==> src/rtl/fifo_wr_arbiter.sv <==
`default_nettype none
// ============================================================================
// Module   : fifo_wr_arbiter
// Purpose  : Round-robin arbiter sharing one FIFO write port among NUM_REQ
//            requesters. An owner keeps the port for up to BURST_MAX
//            consecutive words. After that, ownership rotates to the next
//            index. No word is granted while the FIFO reports full.
// Optional : macro FIFO_WR_ARBITER_STATS_EN adds per-requester saturating
//            16-bit grant counters on port grant_cnt.
// Ports    :
//   clk           in   clock, all logic on posedge
//   rst           in   synchronous active-high reset
//   req           in   [NUM_REQ]            level write requests
//   req_data      in   [NUM_REQ*FIFO_WIDTH] packed data, slice i = requester i
//   gnt           out  [NUM_REQ]            one-hot/zero grant (combinational)
//   fifo_write    out  FIFO write strobe (OR of gnt)
//   fifo_data_in  out  [FIFO_WIDTH]         granted slice, 0 when idle
//   fifo_full     in   FIFO full flag
//   busy          out  registered, 1 while a burst is in progress
//   owner         out  registered current/last owner index
//   grant_cnt     out  [NUM_REQ*16]         (stats build only) grant counts
// Revision : 1.0 - initial release
// ============================================================================
module fifo_wr_arbiter #(
  parameter int NUM_REQ    = 4,
  parameter int FIFO_WIDTH = 8,
  parameter int BURST_MAX  = 4
) (
  input  logic                          clk,
  input  logic                          rst,
  input  logic [NUM_REQ-1:0]            req,
  input  logic [NUM_REQ*FIFO_WIDTH-1:0] req_data,
  output logic [NUM_REQ-1:0]            gnt,
  output logic                          fifo_write,
  output logic [FIFO_WIDTH-1:0]         fifo_data_in,
  input  logic                          fifo_full,
  output logic                          busy,
  output logic [$clog2(NUM_REQ)-1:0]    owner
`ifdef FIFO_WR_ARBITER_STATS_EN
  ,
  output logic [NUM_REQ*16-1:0]         grant_cnt
`endif
);

  localparam int c_PW = $clog2(NUM_REQ);
  localparam int c_CW = $clog2(BURST_MAX + 1);

  typedef enum logic [0:0] {
    S_IDLE  = 1'b0,
    S_BURST = 1'b1
  } state_t;

  state_t            r_state;
  logic [c_PW-1:0]   r_rr_ptr;
  logic [c_CW-1:0]   r_burst_cnt;
  logic [c_PW-1:0]   r_owner;
  logic              r_busy;

  logic              w_found;
  logic [c_PW-1:0]   w_winner;
  logic [c_PW:0]     w_sum;
  logic              w_grant_en;
  logic [c_PW-1:0]   w_grant_idx;
  logic [NUM_REQ-1:0] w_gnt;
  logic [FIFO_WIDTH-1:0] w_data;

  // Index following i, wrapping from NUM_REQ-1 back to 0.
  function automatic logic [c_PW-1:0] f_next(input logic [c_PW-1:0] i);
    if (i == c_PW'(NUM_REQ - 1))
      return '0;
    else
      return i + c_PW'(1);
  endfunction

  // Round-robin search starting at r_rr_ptr. One extra bit on the sum
  // lets the wrap be done with a single conditional subtract, so
  // NUM_REQ does not need to be a power of two.
  always_comb begin
    w_found  = 1'b0;
    w_winner = '0;
    w_sum    = '0;
    for (int k = 0; k < NUM_REQ; k++) begin
      w_sum = {1'b0, r_rr_ptr} + (c_PW+1)'(k);
      if (w_sum >= (c_PW+1)'(NUM_REQ))
        w_sum = w_sum - (c_PW+1)'(NUM_REQ);
      if (!w_found && req[w_sum[c_PW-1:0]]) begin
        w_found  = 1'b1;
        w_winner = w_sum[c_PW-1:0];
      end
    end
  end

  // Grant decision. It is combinational so that a request is granted in
  // the same cycle. Reset and fifo_full both suppress it unconditionally.
  always_comb begin
    w_grant_en  = 1'b0;
    w_grant_idx = '0;
    if (!rst && !fifo_full) begin
      if (r_state == S_IDLE) begin
        w_grant_en  = w_found;
        w_grant_idx = w_winner;
      end else begin
        w_grant_en  = req[r_owner];
        w_grant_idx = r_owner;
      end
    end
  end

  always_comb begin
    w_gnt  = '0;
    w_data = '0;
    if (w_grant_en)
      w_gnt = NUM_REQ'(1) << w_grant_idx;
    for (int i = 0; i < NUM_REQ; i++) begin
      if (w_gnt[i])
        w_data = req_data[i*FIFO_WIDTH +: FIFO_WIDTH];
    end
  end

  assign gnt          = w_gnt;
  assign fifo_write   = |w_gnt;
  assign fifo_data_in = w_data;
  assign busy         = r_busy;
  assign owner        = r_owner;

  always_ff @(posedge clk) begin
    if (rst) begin
      r_state     <= S_IDLE;
      r_rr_ptr    <= '0;
      r_burst_cnt <= '0;
      r_owner     <= '0;
      r_busy      <= 1'b0;
    end else begin
      case (r_state)
        S_IDLE: begin
          if (w_found && !fifo_full) begin
            r_owner <= w_winner;
            if (BURST_MAX == 1) begin
              // Single-word bursts never leave IDLE. Rotate right away.
              r_rr_ptr <= f_next(w_winner);
            end else begin
              r_state     <= S_BURST;
              r_burst_cnt <= c_CW'(1);
              r_busy      <= 1'b1;
            end
          end
        end

        S_BURST: begin
          if (req[r_owner]) begin
            if (!fifo_full) begin
              if (r_burst_cnt == c_CW'(BURST_MAX - 1)) begin
                r_state     <= S_IDLE;
                r_rr_ptr    <= f_next(r_owner);
                r_burst_cnt <= '0;
                r_busy      <= 1'b0;
              end else begin
                r_burst_cnt <= r_burst_cnt + c_CW'(1);
              end
            end
            // fifo_full with the owner still requesting: hold everything.
          end else begin
            // The owner released early. This cycle is a bubble, and the
            // next owner is chosen from IDLE.
            r_state     <= S_IDLE;
            r_rr_ptr    <= f_next(r_owner);
            r_burst_cnt <= '0;
            r_busy      <= 1'b0;
          end
        end

        default: begin
          r_state     <= S_IDLE;
          r_burst_cnt <= '0;
          r_busy      <= 1'b0;
        end
      endcase
    end
  end

`ifdef FIFO_WR_ARBITER_STATS_EN
  logic [15:0] r_grant_cnt [NUM_REQ];

  for (genvar g = 0; g < NUM_REQ; g++) begin : g_stats
    always_ff @(posedge clk) begin
      if (rst)
        r_grant_cnt[g] <= '0;
      else if (w_gnt[g] && (r_grant_cnt[g] != 16'hFFFF))
        r_grant_cnt[g] <= r_grant_cnt[g] + 16'd1;
    end
    assign grant_cnt[g*16 +: 16] = r_grant_cnt[g];
  end
`endif

endmodule
`default_nettype wire

==> config.mk <==
export PLATFORM = ihp-sg13g2
export DESIGN_NAME = fifo_wr_arbiter
export DESIGN_NICKNAME = d
export VERILOG_FILES = /design/src/rtl/fifo_wr_arbiter.sv
export SDC_FILE = /design/constraint.sdc
export NUM_CORES = 1
export LEC_CHECK = 0
export BUFFER_PORTS_ARGS = -buffer_cell sg13g2_buf_2
export CORE_AREA = 25 25 88 91
export CTS_CLUSTER_DIAMETER = 40
export CTS_CLUSTER_SIZE = 6
export DETAILED_ROUTE_END_ITERATION = 12
export DIE_AREA = 0 0 113 116
export PLACE_DENSITY = 0.82
export SYNTH_ARGS = -nofsm -noshare
export SYNTH_HDL_FRONTEND = slang
export SYNTH_SLANG_ARGS = --single-unit
==> constraint.sdc <==
create_clock -name clk -period 1.6 [get_ports clk]
set_input_delay 0.24 -clock clk [delete_from_list [all_inputs] [get_ports clk]]
set_output_delay 0.24 -clock clk [all_outputs]
set_load 0.03 [all_outputs]
==> flow_summary.ini, run 1 <==
[worst_setup_path]
arrival_ns = 1.32
end_kind = primary output
worstPathRequired_ns = 1.36
worstSetupPathType = in2out
path_max_fanout = 5
startpoint_type = input port

[yosys]
synth_top_area_cell = dfrbpq_1
ys_types = 30
yosysWarnings = 1
syn_inst = 117
synth_top_area_share_pct = 25.96
ys_top_cells_by_area = dfrbpq_1 (26%), mux4_1 (18%), nor2_1 (7.3%)
synth-main-ff-cell = dfrbpq_1
synth_seq_cells = 9
seq_area_frac_synth_pct = 25.96
synth_area_um2 = 1698
syn_area_per_cell_um2 = 14.52

[finish]
layout-drive-gt1-share_pct = 39.49
fin_util_pct = 60.09
syn2layout_area_growth_pct = 41.88
final_cells = 195
final_common_cell = buf_2
fillers = 234
final_cell_mix = buf_2 (55), nor2_1 (17), a21oi_1 (11), and2_1 (10), buf_1 (10)
antenna_cells = 0
fin_nets = 235

[power]
p_comb_share_pct = 34.7
powerDensity_nw_per_um2 = 262.4
p_int_uw = 469.2
vdd_drop_max_v = 0.002102
p_sw_uw = 163.1
clkPwrFrac_pct = 13.8
total_power_uw = 632.3
pwr-share-seq_pct = 51.4
p_leak_nw = 113.3
netSwitchingFraction_pct = 25.79

[sta]
worst_slew_pin_slew_ns = 0.2135
final_max_slew_viol_count = 0
drv_fanout = 0
finClkSkew_ns = 0.002922
slew_headroom_pct = 91.48
period_needed_ns = 1.564
fin_hold_ws_ns = 0.2517
hold_viol_final = 0
finalSetupViolCount = 0
fmax_ghz = 0.6394
rsz0062_at_grt = true
period_share_pct = 97.75

[placement]
hpwl_mm = 4.332
dp.cells = 187
place_congestion = 0.4989
portBuffers = 54

[clock_network]
clockRootBuffer = buf_2
cts_made_buffers = 3
cts_htree_levels = 1
cts_tree = built
clk_pin_slew_ns = 0.06
insertion_delay_ns = 0.16
hold_buffers = 0
clock_path_buffers = 2
cts_sinks = 9

[grt]
first_global_vias = 1032
grt_first_pass_wirelength_mm = 7.279
grt_usage_pct = 5.166
antenna_found_initial = 0
grt_start_max_net_pins = 9
grt_overflow = 0

[drt]
drtIter0Drc = 98
drt-total-wl_mm = 4.994
post_drt_via_cell_ratio = 5.662
vias = 1104
route.detailed.drc = 0
wl_per_cell_um = 25.61
drt.antenna.violating_nets = 0
dr.pass1.iters = 4

[die]
taps = 0
pin_count = 55
die_y_um = 116
dieArea_um2 = 13110
core-area_um2 = 4010
start_util_pct = 42.35
rows = 17
die_x_um = 113

[status]
run_status = finished, final reports clean

[worst_hold_path]
hp-class = in2reg

[job]
cap_violations = 0
stage by stage:
stage	TNS [ns]	instance area, um^2	setup slack, ns
6_report	0	2410	0.03597
5_1_grt	-0.07798	2410	-0.02821
4_1_cts	0	2337	0.01705
3_5_place_dp	-0.04090	2284	-0.01259
3_3_place_gp	0	2284	0.05626
2_1_floorplan	0	1756	0.08392
worst max-delay path, cell delays in order:
cell     delay (ns)
buf_2          0.08
nor2b_2        0.10
nor4_2         0.14
a21o_2         0.12
a21o_2         0.12
buf_4          0.12
mux4_1         0.22
and2_1         0.08
buf_2          0.11
routing by layer:
layer | GRT usage (%) | routed length, um
Metal5 | 0 | 0
Metal4 | 0 | 132
Metal3 | 5.599 | 1459
Metal2 | 16.17 | 3402
synthesized netlist by cell type (all sizes together) (2+ instances only):
master,instances
a21o,3
a21oi,12
a22oi,3
and2,11
and3,2
buf,4
dfrbpq,9
inv,8
mux2,3
mux4,8
nand2,9
nand2b,3
nand3,2
nand4,2
nor2,18
nor2b,4
nor3,2
nor4,2
o21ai,6
or2,3
state kept, by name, summed over array words and instances, names as in the netlist:
| name | cells |
|---|---|
| owner | 2 |
| busy | 1 |
| r_rr_ptr | 2 |
| r_state | 1 |
| r_burst_cnt | 3 |
what timing repair did:
item                       CTS  global route
setup endpoints to repair    7             8
pin swaps                    0             4
setup buffers                1             3
resized for setup            2            13
worst paths after layout:
path	start	to	slack, ns	cells after the start
setup reg to reg	owner[0]	r_burst_cnt[1]	0.48	5
hold / removal	rst	r_burst_cnt[1]	0.25	2
setup / recovery	req[0]	fifo_data_in[7]	0.04	9
hold reg to reg	r_burst_cnt[2]	r_burst_cnt[2]	0.29	2
kinds of logic after synthesis:
group                  Yosys count  synth area share [%]
AO/OA/AOI/OAI                   25                 14.84
flip-flops                       9                 25.96
AND/OR/NAND/NOR                 58                 29.70
other                            1                0.4274
buffers and inverters           12                 7.052
XOR/XNOR                         1                0.8548
multiplexers                    11                 21.16
area by class of cell:
cell class	instances	area (um^2)	share of cell area, %
tie cells	9	65.32	2.711
flip-flops and latches	9	446.3	18.52
inverters	8	48.99	2.033
clock buffers	3	27.22	1.130
repair buffers	70	669.5	27.79
multi-input cells	95	1147	47.59
clock inverters	1	5.443	0.2259
power by group through the flow:
stage               registers, mW  logic (mW)  clock network, mW
floorplan                   0.332       0.128                  0
global placement            0.328       0.200                  0
detailed placement          0.328       0.207                  0
CTS                         0.323       0.210             0.0901
global route                0.325       0.237              0.100
finish                      0.325       0.220             0.0874
Power figures use the tool's default switching activity.
==> run 2, diff against run 1 <==
Settings changed: GPL_TIMING_DRIVEN set to 0.
==> run 2 against run 1 <==
Against the previous run: the run now ends with negative setup slack unresolved; final cell count rose by 6.7%; worst hold slack improved by 0.028 ns; combinational power rose by 23%; register-to-register slack got worse by 0.07 ns; critical path depth fell by 1; non-clock buffer count rose by 13; routed wire length rose by 20%; sequential share of layout area fell by 1.8 points; global-route usage rose by 0.47 points; sequential power barely moved; fmax fell by 3.9%; critical endpoint is now fifo_data_in[2]; largest cell class unchanged.
==> flow_summary.ini, run 2 (synthesis results as in run 1) <==
[drt]
highest_layer = Metal4
route.detailed.drc = 0
drt-metal2-wl_mm = 3.784
vias = 1231
dr_wl_metal3_mm = 1.704
drt.antenna.violating_nets = 0
drtIter0Drc = 94
dr.pass1.iters = 4
post_drt_via_cell_ratio = 5.918
wl_metal4_um = 519
wl_per_cell_um = 28.88
drt-total-wl_mm = 6.007

[die]
die_x_um = 113
taps = 0
core-area_um2 = 4010
rows = 17
start_util_pct = 42.35
dieArea_um2 = 13110
die_y_um = 116
pin_count = 55

[status]
failed_checks = negative setup slack
run_status = finished, violations left

[finish]
fillers = 210
layout-drive-gt1-share_pct = 40.87
antenna_cells = 0
final_cell_mix = buf_2 (51), buf_1 (21), nor2_1 (16), a21oi_1 (11)
finalInstanceArea_um2 = 2684
syn2layout_area_growth_pct = 58.01
regMostFlops = r_burst_cnt
largest_reg_flops = 3
final_cells = 208
fin_nets = 248
final_common_cell = buf_2

[power]
vdd_drop_max_v = 0.001099
p_comb_share_pct = 39.3
pwr-share-seq_pct = 47.4
clkPwrFrac_pct = 13.3
powerDensity_nw_per_um2 = 256.1
p_sw_uw = 184.1
total_power_uw = 687.1
p_int_uw = 503.0
p_leak_nw = 104.5
netSwitchingFraction_pct = 26.79

[placement]
portBuffers = 54
dpl_cell_area_um2 = 2283
place_congestion = 0.4965
dp.cells = 184
hpwl_mm = 4.274
dp_slack_ns = -0.3195

[worst_hold_path]
hp-class = reg2reg

[grt]
grt_first_pass_wirelength_mm = 7.790
grt_start_max_net_pins = 9
grt_usage_pct = 5.636
first_global_vias = 1090
grt_overflow = 0
antenna_found_initial = 0

[job]
cap_violations = 0

[worst_setup_path]
worstSetupPathType = reg2out
end_kind = primary output
startpoint_type = flop
worstPathRequired_ns = 1.36
path_max_fanout = 4
arrival_ns = 1.39

[sta]
slew_headroom_pct = 90.60
fmax_ghz = 0.6146
final_max_slew_viol_count = 0
hold_viol_final = 0
period_share_pct = 101.7
finalSetupViolCount = 3
setup_ws_ns = -0.02714
drv_fanout = 0
worst_slew_pin_slew_ns = 0.2358
finClkSkew_ns = 0.007118
finalSetupTns_ns = -0.05144
period_needed_ns = 1.627
rsz0062_at_grt = true

[clock_network]
clk_pin_slew_ns = 0.06
insertion_delay_ns = 0.16
cts_htree_levels = 1
clock_path_buffers = 2
cts_sinks = 9
clockRootBuffer = buf_2
cts_made_buffers = 3
cts_tree = built
[run 2: worst paths after layout]
check                  from              end  slack [ns]  depth (start not counted)
min          r_burst_cnt[2]   r_burst_cnt[2]        0.28                          2
max                owner[0]  fifo_data_in[2]       -0.03                          8
min reg2reg  r_burst_cnt[2]   r_burst_cnt[2]        0.28                          2
max reg2reg        owner[0]   r_burst_cnt[1]        0.41                          6
[run 2: per-stage QoR]
| stage | hold slack, ns | utilization [%] |
|---|---|---|
| 2_1_floorplan | 0.2531 | - |
| 3_3_place_gp | 0.2631 | 56.02 |
| 3_5_place_dp | 0.2681 | 56.92 |
| 4_1_cts | 0.2842 | 61.99 |
| 5_1_grt | 0.3013 | 66.92 |
| 6_report | 0.2799 | 66.92 |
[run 2: final cells by class]
cell class / instances / area [um^2] / share of cell area [%]
Timing Repair Buffer: 80 / 887.2 / 33.06
Buffer: 3 / 29.03 / 1.082
Sequential cell: 9 / 450.0 / 16.77
Multi-Input combinational cell: 95 / 1170 / 43.61
Tie cell: 9 / 65.32 / 2.434
Clock buffer: 3 / 27.22 / 1.014
Inverter: 8 / 48.99 / 1.826
Clock inverter: 1 / 5.443 / 0.2028
[run 2: timing repair]
| action | 4_1_cts | 5_1_grt |
|---|---|---|
| setup endpoints to repair | 12 | 12 |
| resized for setup | 22 | 19 |
| pin swaps | 7 | 6 |
| hold buffers | 0 | 0 |
| setup buffers | 9 | 12 |
[run 2: critical path, cell delays in order (launching register included)]
cell      delay, ns
dfrbpq_2       0.21
mux4_1         0.25
and2_2         0.12
o21ai_1        0.19
buf_2          0.14
nor2b_2        0.04
nand3_1        0.05
nand3_1        0.09
buf_4          0.12
[run 2: power by group through the flow]
stage	Clock [mW]	Sequential, mW	Combinational [mW]
after global routing	0.105	0.326	0.288
after detailed placement	0	0.330	0.206
after CTS	0.0926	0.326	0.232
final	0.0916	0.326	0.270
after global placement	0	0.329	0.197
after floorplan	0	0.332	0.128
[run 2: routing by layer]
layer	global-route usage [%]	vias to the layer above
Metal2	18.04	560
Metal4	0.3516	0
Metal5	0	-
Metal3	5.515	67
Metal1	-	604
==> run 3, diff against run 2 <==
Settings changed: ABC_AREA set to 1, CORE_AREA 25 25 88 91 to unset, CORE_MARGIN set to 17, CORE_UTILIZATION set to 52, DIE_AREA 0 0 113 116 to unset, PLACE_DENSITY 0.82 to 0.89.
==> run 3 against run 2 <==
Against the previous run: the flow now stops in 5_1_grt; synthesized cell count grew 85%; synthesized area increased by 32%.
==> flow_summary.ini, run 3 <==
[status]
run_status = did not finish
lastStage = 5_1_grt
error = [ERROR DPL-0033] detailed placement checks failed during check placement.

[yosys]
synthTopCellsByCount = nand2_1 (51), inv_1 (42), nor2_1 (21)
yosysWarnings = 1
syn_area_per_cell_um2 = 10.41
synth_area_um2 = 2248
seq_area_frac_synth_pct = 19.61
synth_top_area_share_pct = 19.61
yosysMostFrequentCell = nand2_1
ys_types = 25
ys_top_cells_by_area = dfrbpq_1 (20%), nand2_1 (16%), inv_1 (10%)
synth_seq_cells = 9
syn_inst = 216
synth-main-ff-cell = dfrbpq_1
synth_top_area_cell = dfrbpq_1

[die]
rows = 16
die_x_um = 99.75
pin_count = 55
start_util_pct = 56.94
die_y_um = 99.75

[clock_network]
cts_made_buffers = 3
clockRootBuffer = buf_2
cts_htree_levels = 1
clock_path_buffers = 2
hold_buffers = 0
cts_sinks = 9

[placement]
dp.cells = 286
hpwl_mm = 4.587
place_congestion = 0.5169
portBuffers = 54

[sta]
worst_endpoint_kind = output port
postGrtWorstEndpoint = fifo_data_in[2]

[grt]
antenna_found_initial = 0
grt_start_max_net_pins = 9
[run 3: changes by cell type after synthesis, moves of 4 or more]
cell     before  now
inv_1         7   42
nand3_1       2    6
nand2_2       0    6
nor2b_1       2   11
and2_1       10    0
mux4_1        8    0
nor3_2        0    8
nor3_1        2   17
nor2_2        1    7
nand2_1       9   51
nor2_1       17   21
[run 3: timing repair]
action	CTS
resized for setup	79
endpoints found under the setup margin	12
setup buffers	35
pin swaps	28
[run 3: logic make-up after synthesis]
family          synth area share [%]
compound gates                 10.17
flops                          19.61
simple gates                   50.44
buf+inv                        17.51
other cells                   0.3228
xor+xnor                       1.937
[run 3: metrics by stage]
step           setup WS, ns  area (um^2)  TNS (ns)  hold slack, ns
3_3_place_gp       -0.05392         2798   -0.3654          0.2674
2_1_floorplan      0.006031         2308         0          0.2572
3_5_place_dp        -0.7192         2856    -7.097          0.2733
4_1_cts             -0.3122         3661    -3.302          0.2251
==> run 4, diff against run 3 <==
Settings changed: CORE_AREA set to 17 17 108 111, CORE_MARGIN 17 to unset, CORE_UTILIZATION 52 to unset, CTS_CLUSTER_DIAMETER 40 to unset, CTS_CLUSTER_SIZE 6 to unset, DIE_AREA set to 0 0 125 128, PLACE_DENSITY 0.89 to unset, PLACE_DENSITY_LB_ADDON set to 0.15.
==> run 4 against run 3 <==
Against the previous run: the flow now finishes, with violations (negative setup slack); synthesized cell count is the same; synthesized area is the same.
==> flow_summary.ini, run 4 <==
[status]
run_status = finished, violations left
failed_checks = negative setup slack

[worst_setup_path]
cp_cell_sequence = buf_16 > buf_16 > xnor2_1 > nor2_2 > nor2_2 > nand3_1 > nand2_1 > nand2_2 > nand3_1 > nand2_2 > buf_8 > buf_16 > inv_4 > buf_8 > nor3_1 > nor2_1 > nand2_2 > buf_8
crit_buf_inv = 7
worstPathRequired_ns = 1.36
worst_path_max_delay_cell = dfrbpq_2
end_kind = primary output
path_max_fanout = 8
startpoint_type = flop
cpPeakStageDelay_ns = 0.22
worstSetupPathType = reg2out
arrival_ns = 1.70
rrSetupSlack_ns = -0.27
crit_family = simple AND/OR/NAND/NOR gates

[drt]
drtIter0Drc = 77
vias = 1512
drt-total-wl_mm = 6.213
post_drt_via_cell_ratio = 4.624
route.detailed.drc = 0
dr.pass1.iters = 4
drt.antenna.violating_nets = 0
wl_per_cell_um = 19.00

[sta]
fmax_ghz = 0.5143
slew_headroom_pct = 90.91
drv_fanout = 0
finalSetupViolCount = 13
worst_slew_pin_slew_ns = 0.2280
final_max_slew_viol_count = 0
hold_viol_final = 0
period_needed_ns = 1.944
rsz0062_at_grt = true
setup_ws_ns = -0.3445
finClkSkew_ns = 0.0001903
period_share_pct = 121.5

[finish]
fin_nets = 367
finalInstanceArea_um2 = 3781
largest_reg_flops = 3
syn2layout_area_growth_pct = 68.20
fillers = 539
final_cell_mix = buf_2 (44), inv_1 (43), nand2_1 (34), buf_1 (31), nand2_2 (23)
layout-drive-gt1-share_pct = 42.81
regMostFlops = r_burst_cnt
antenna_cells = 0
final_common_cell = buf_2

[yosys]
yosysMostFrequentCell = nand2_1
synth-main-ff-cell = dfrbpq_1
ys_types = 25
ys_top_cells_by_area = dfrbpq_1 (20%), nand2_1 (16%), inv_1 (10%)
synth_seq_cells = 9
syn_area_per_cell_um2 = 10.41
synth_area_um2 = 2248
syn_inst = 216
synthTopCellsByCount = nand2_1 (51), inv_1 (42), nor2_1 (21)
seq_area_frac_synth_pct = 19.61
synth_top_area_share_pct = 19.61
synth_top_area_cell = dfrbpq_1
yosysWarnings = 1

[power]
p_comb_share_pct = 55.3
powerDensity_nw_per_um2 = 292.0
vdd_drop_max_v = 0.003797
p_sw_uw = 383.6
p_int_uw = 720.3
netSwitchingFraction_pct = 34.74
p_leak_nw = 304.1
clkPwrFrac_pct = 11.3
pwr-share-seq_pct = 33.5
total_power_mw = 1.104

[die]
core-area_um2 = 8230
rows = 24
pin_count = 55
start_util_pct = 27.31
die_x_um = 125
die_y_um = 128
dieArea_um2 = 16000
taps = 0

[grt]
grt_usage_pct = 5.622
first_global_vias = 1662
grt_overflow = 0
grt_first_pass_wirelength_mm = 10.09
antenna_found_initial = 0
grt_start_max_net_pins = 9

[clock_network]
cts_tree = built
hold_buffers = 0
cts_htree_levels = 1
clk_pin_slew_ns = 0.04
insertion_delay_ns = 0.17
clock_path_buffers = 2
cts_made_buffers = 3
clockRootBuffer = buf_4
cts_sinks = 9

[placement]
portBuffers = 54
place_congestion = 0.5575
dpl_cell_area_um2 = 2856
hpwl_mm = 4.691

[job]
cap_violations = 0

[worst_hold_path]
hp-class = in2reg
==> run 4: cell counts after synthesis <==
No cell type changed its count.
==> run 4: power by group through the flow <==
stage	logic [mW]	registers, mW	clock network (mW)
floorplan	0.271	0.379	0
global placement	0.400	0.372	0
detailed placement	0.409	0.371	0
CTS	0.615	0.369	0.130
global route	0.680	0.373	0.138
finish	0.610	0.370	0.124
==> run 4: kinds of logic (layout without fill, tap and decap cells) <==
family	after synthesis	after routing	synth area share [%]
other cells	1	9	0.3228
xor+xnor	3	3	1.937
simple gates	130	130	50.44
buf+inv	50	153	17.51
compound gates	23	23	10.17
flops	9	9	19.61
==> run 4: worst paths after layout <==
check	cells after the start	start	end
worst max-delay path	18	r_rr_ptr[0]	fifo_data_in[1]
worst min-delay path	2	rst	owner[1]
worst max register to register	19	r_rr_ptr[0]	owner[1]
worst min register to register	1	r_burst_cnt[2]	r_burst_cnt[2]
==> run 4: layout make-up <==
class,instances,area (um^2),area share [%]
repair buffers,100,1261,33.35
plain buffers,4,128.8,3.407
inverters,45,257.6,6.814
tie cells,9,65.32,1.727
multi-input cells,156,1575,41.65
clock buffers,3,43.55,1.152
clock inverters,1,5.443,0.1440
flip-flops and latches,9,444.5,11.76
==> run 4: metrics by stage <==
| step | std cells | worst slack, ns | setup TNS [ns] | hold slack, ns | utilization, % |
|---|---|---|---|---|---|
| after floorplan | 224 | 0.006031 | 0 | 0.2572 | - |
| after global placement | 278 | -0.1048 | -0.7502 | 0.2698 | 33.99 |
| after detailed placement | 286 | -0.7638 | -7.627 | 0.2686 | 34.70 |
| after CTS | 333 | -0.3128 | -3.718 | 0.2157 | 44.78 |
| after global routing | 327 | -0.5073 | -5.951 | 0.2215 | 45.94 |
| final | 327 | -0.3445 | -3.947 | 0.2212 | 45.94 |
==> run 4: routing by layer <==
metal   global-route usage, %  routed length [um]  share of wire, %  vias up
Metal2                  15.39                3722                60      612
Metal5                      0                   0                 0        -
Metal3                  8.133                2445                39       15
Metal1                      -                   -                 -      885
Metal4                      0                  44              0.71        0
==> run 4: what timing repair did <==
action / 4_1_cts / 5_1_grt
endpoints found under the setup margin: 13 / 14
gates cloned: 0 / 0
setup buffers: 57 / 6
pin swaps: 27 / 19
resized for setup: 68 / 26
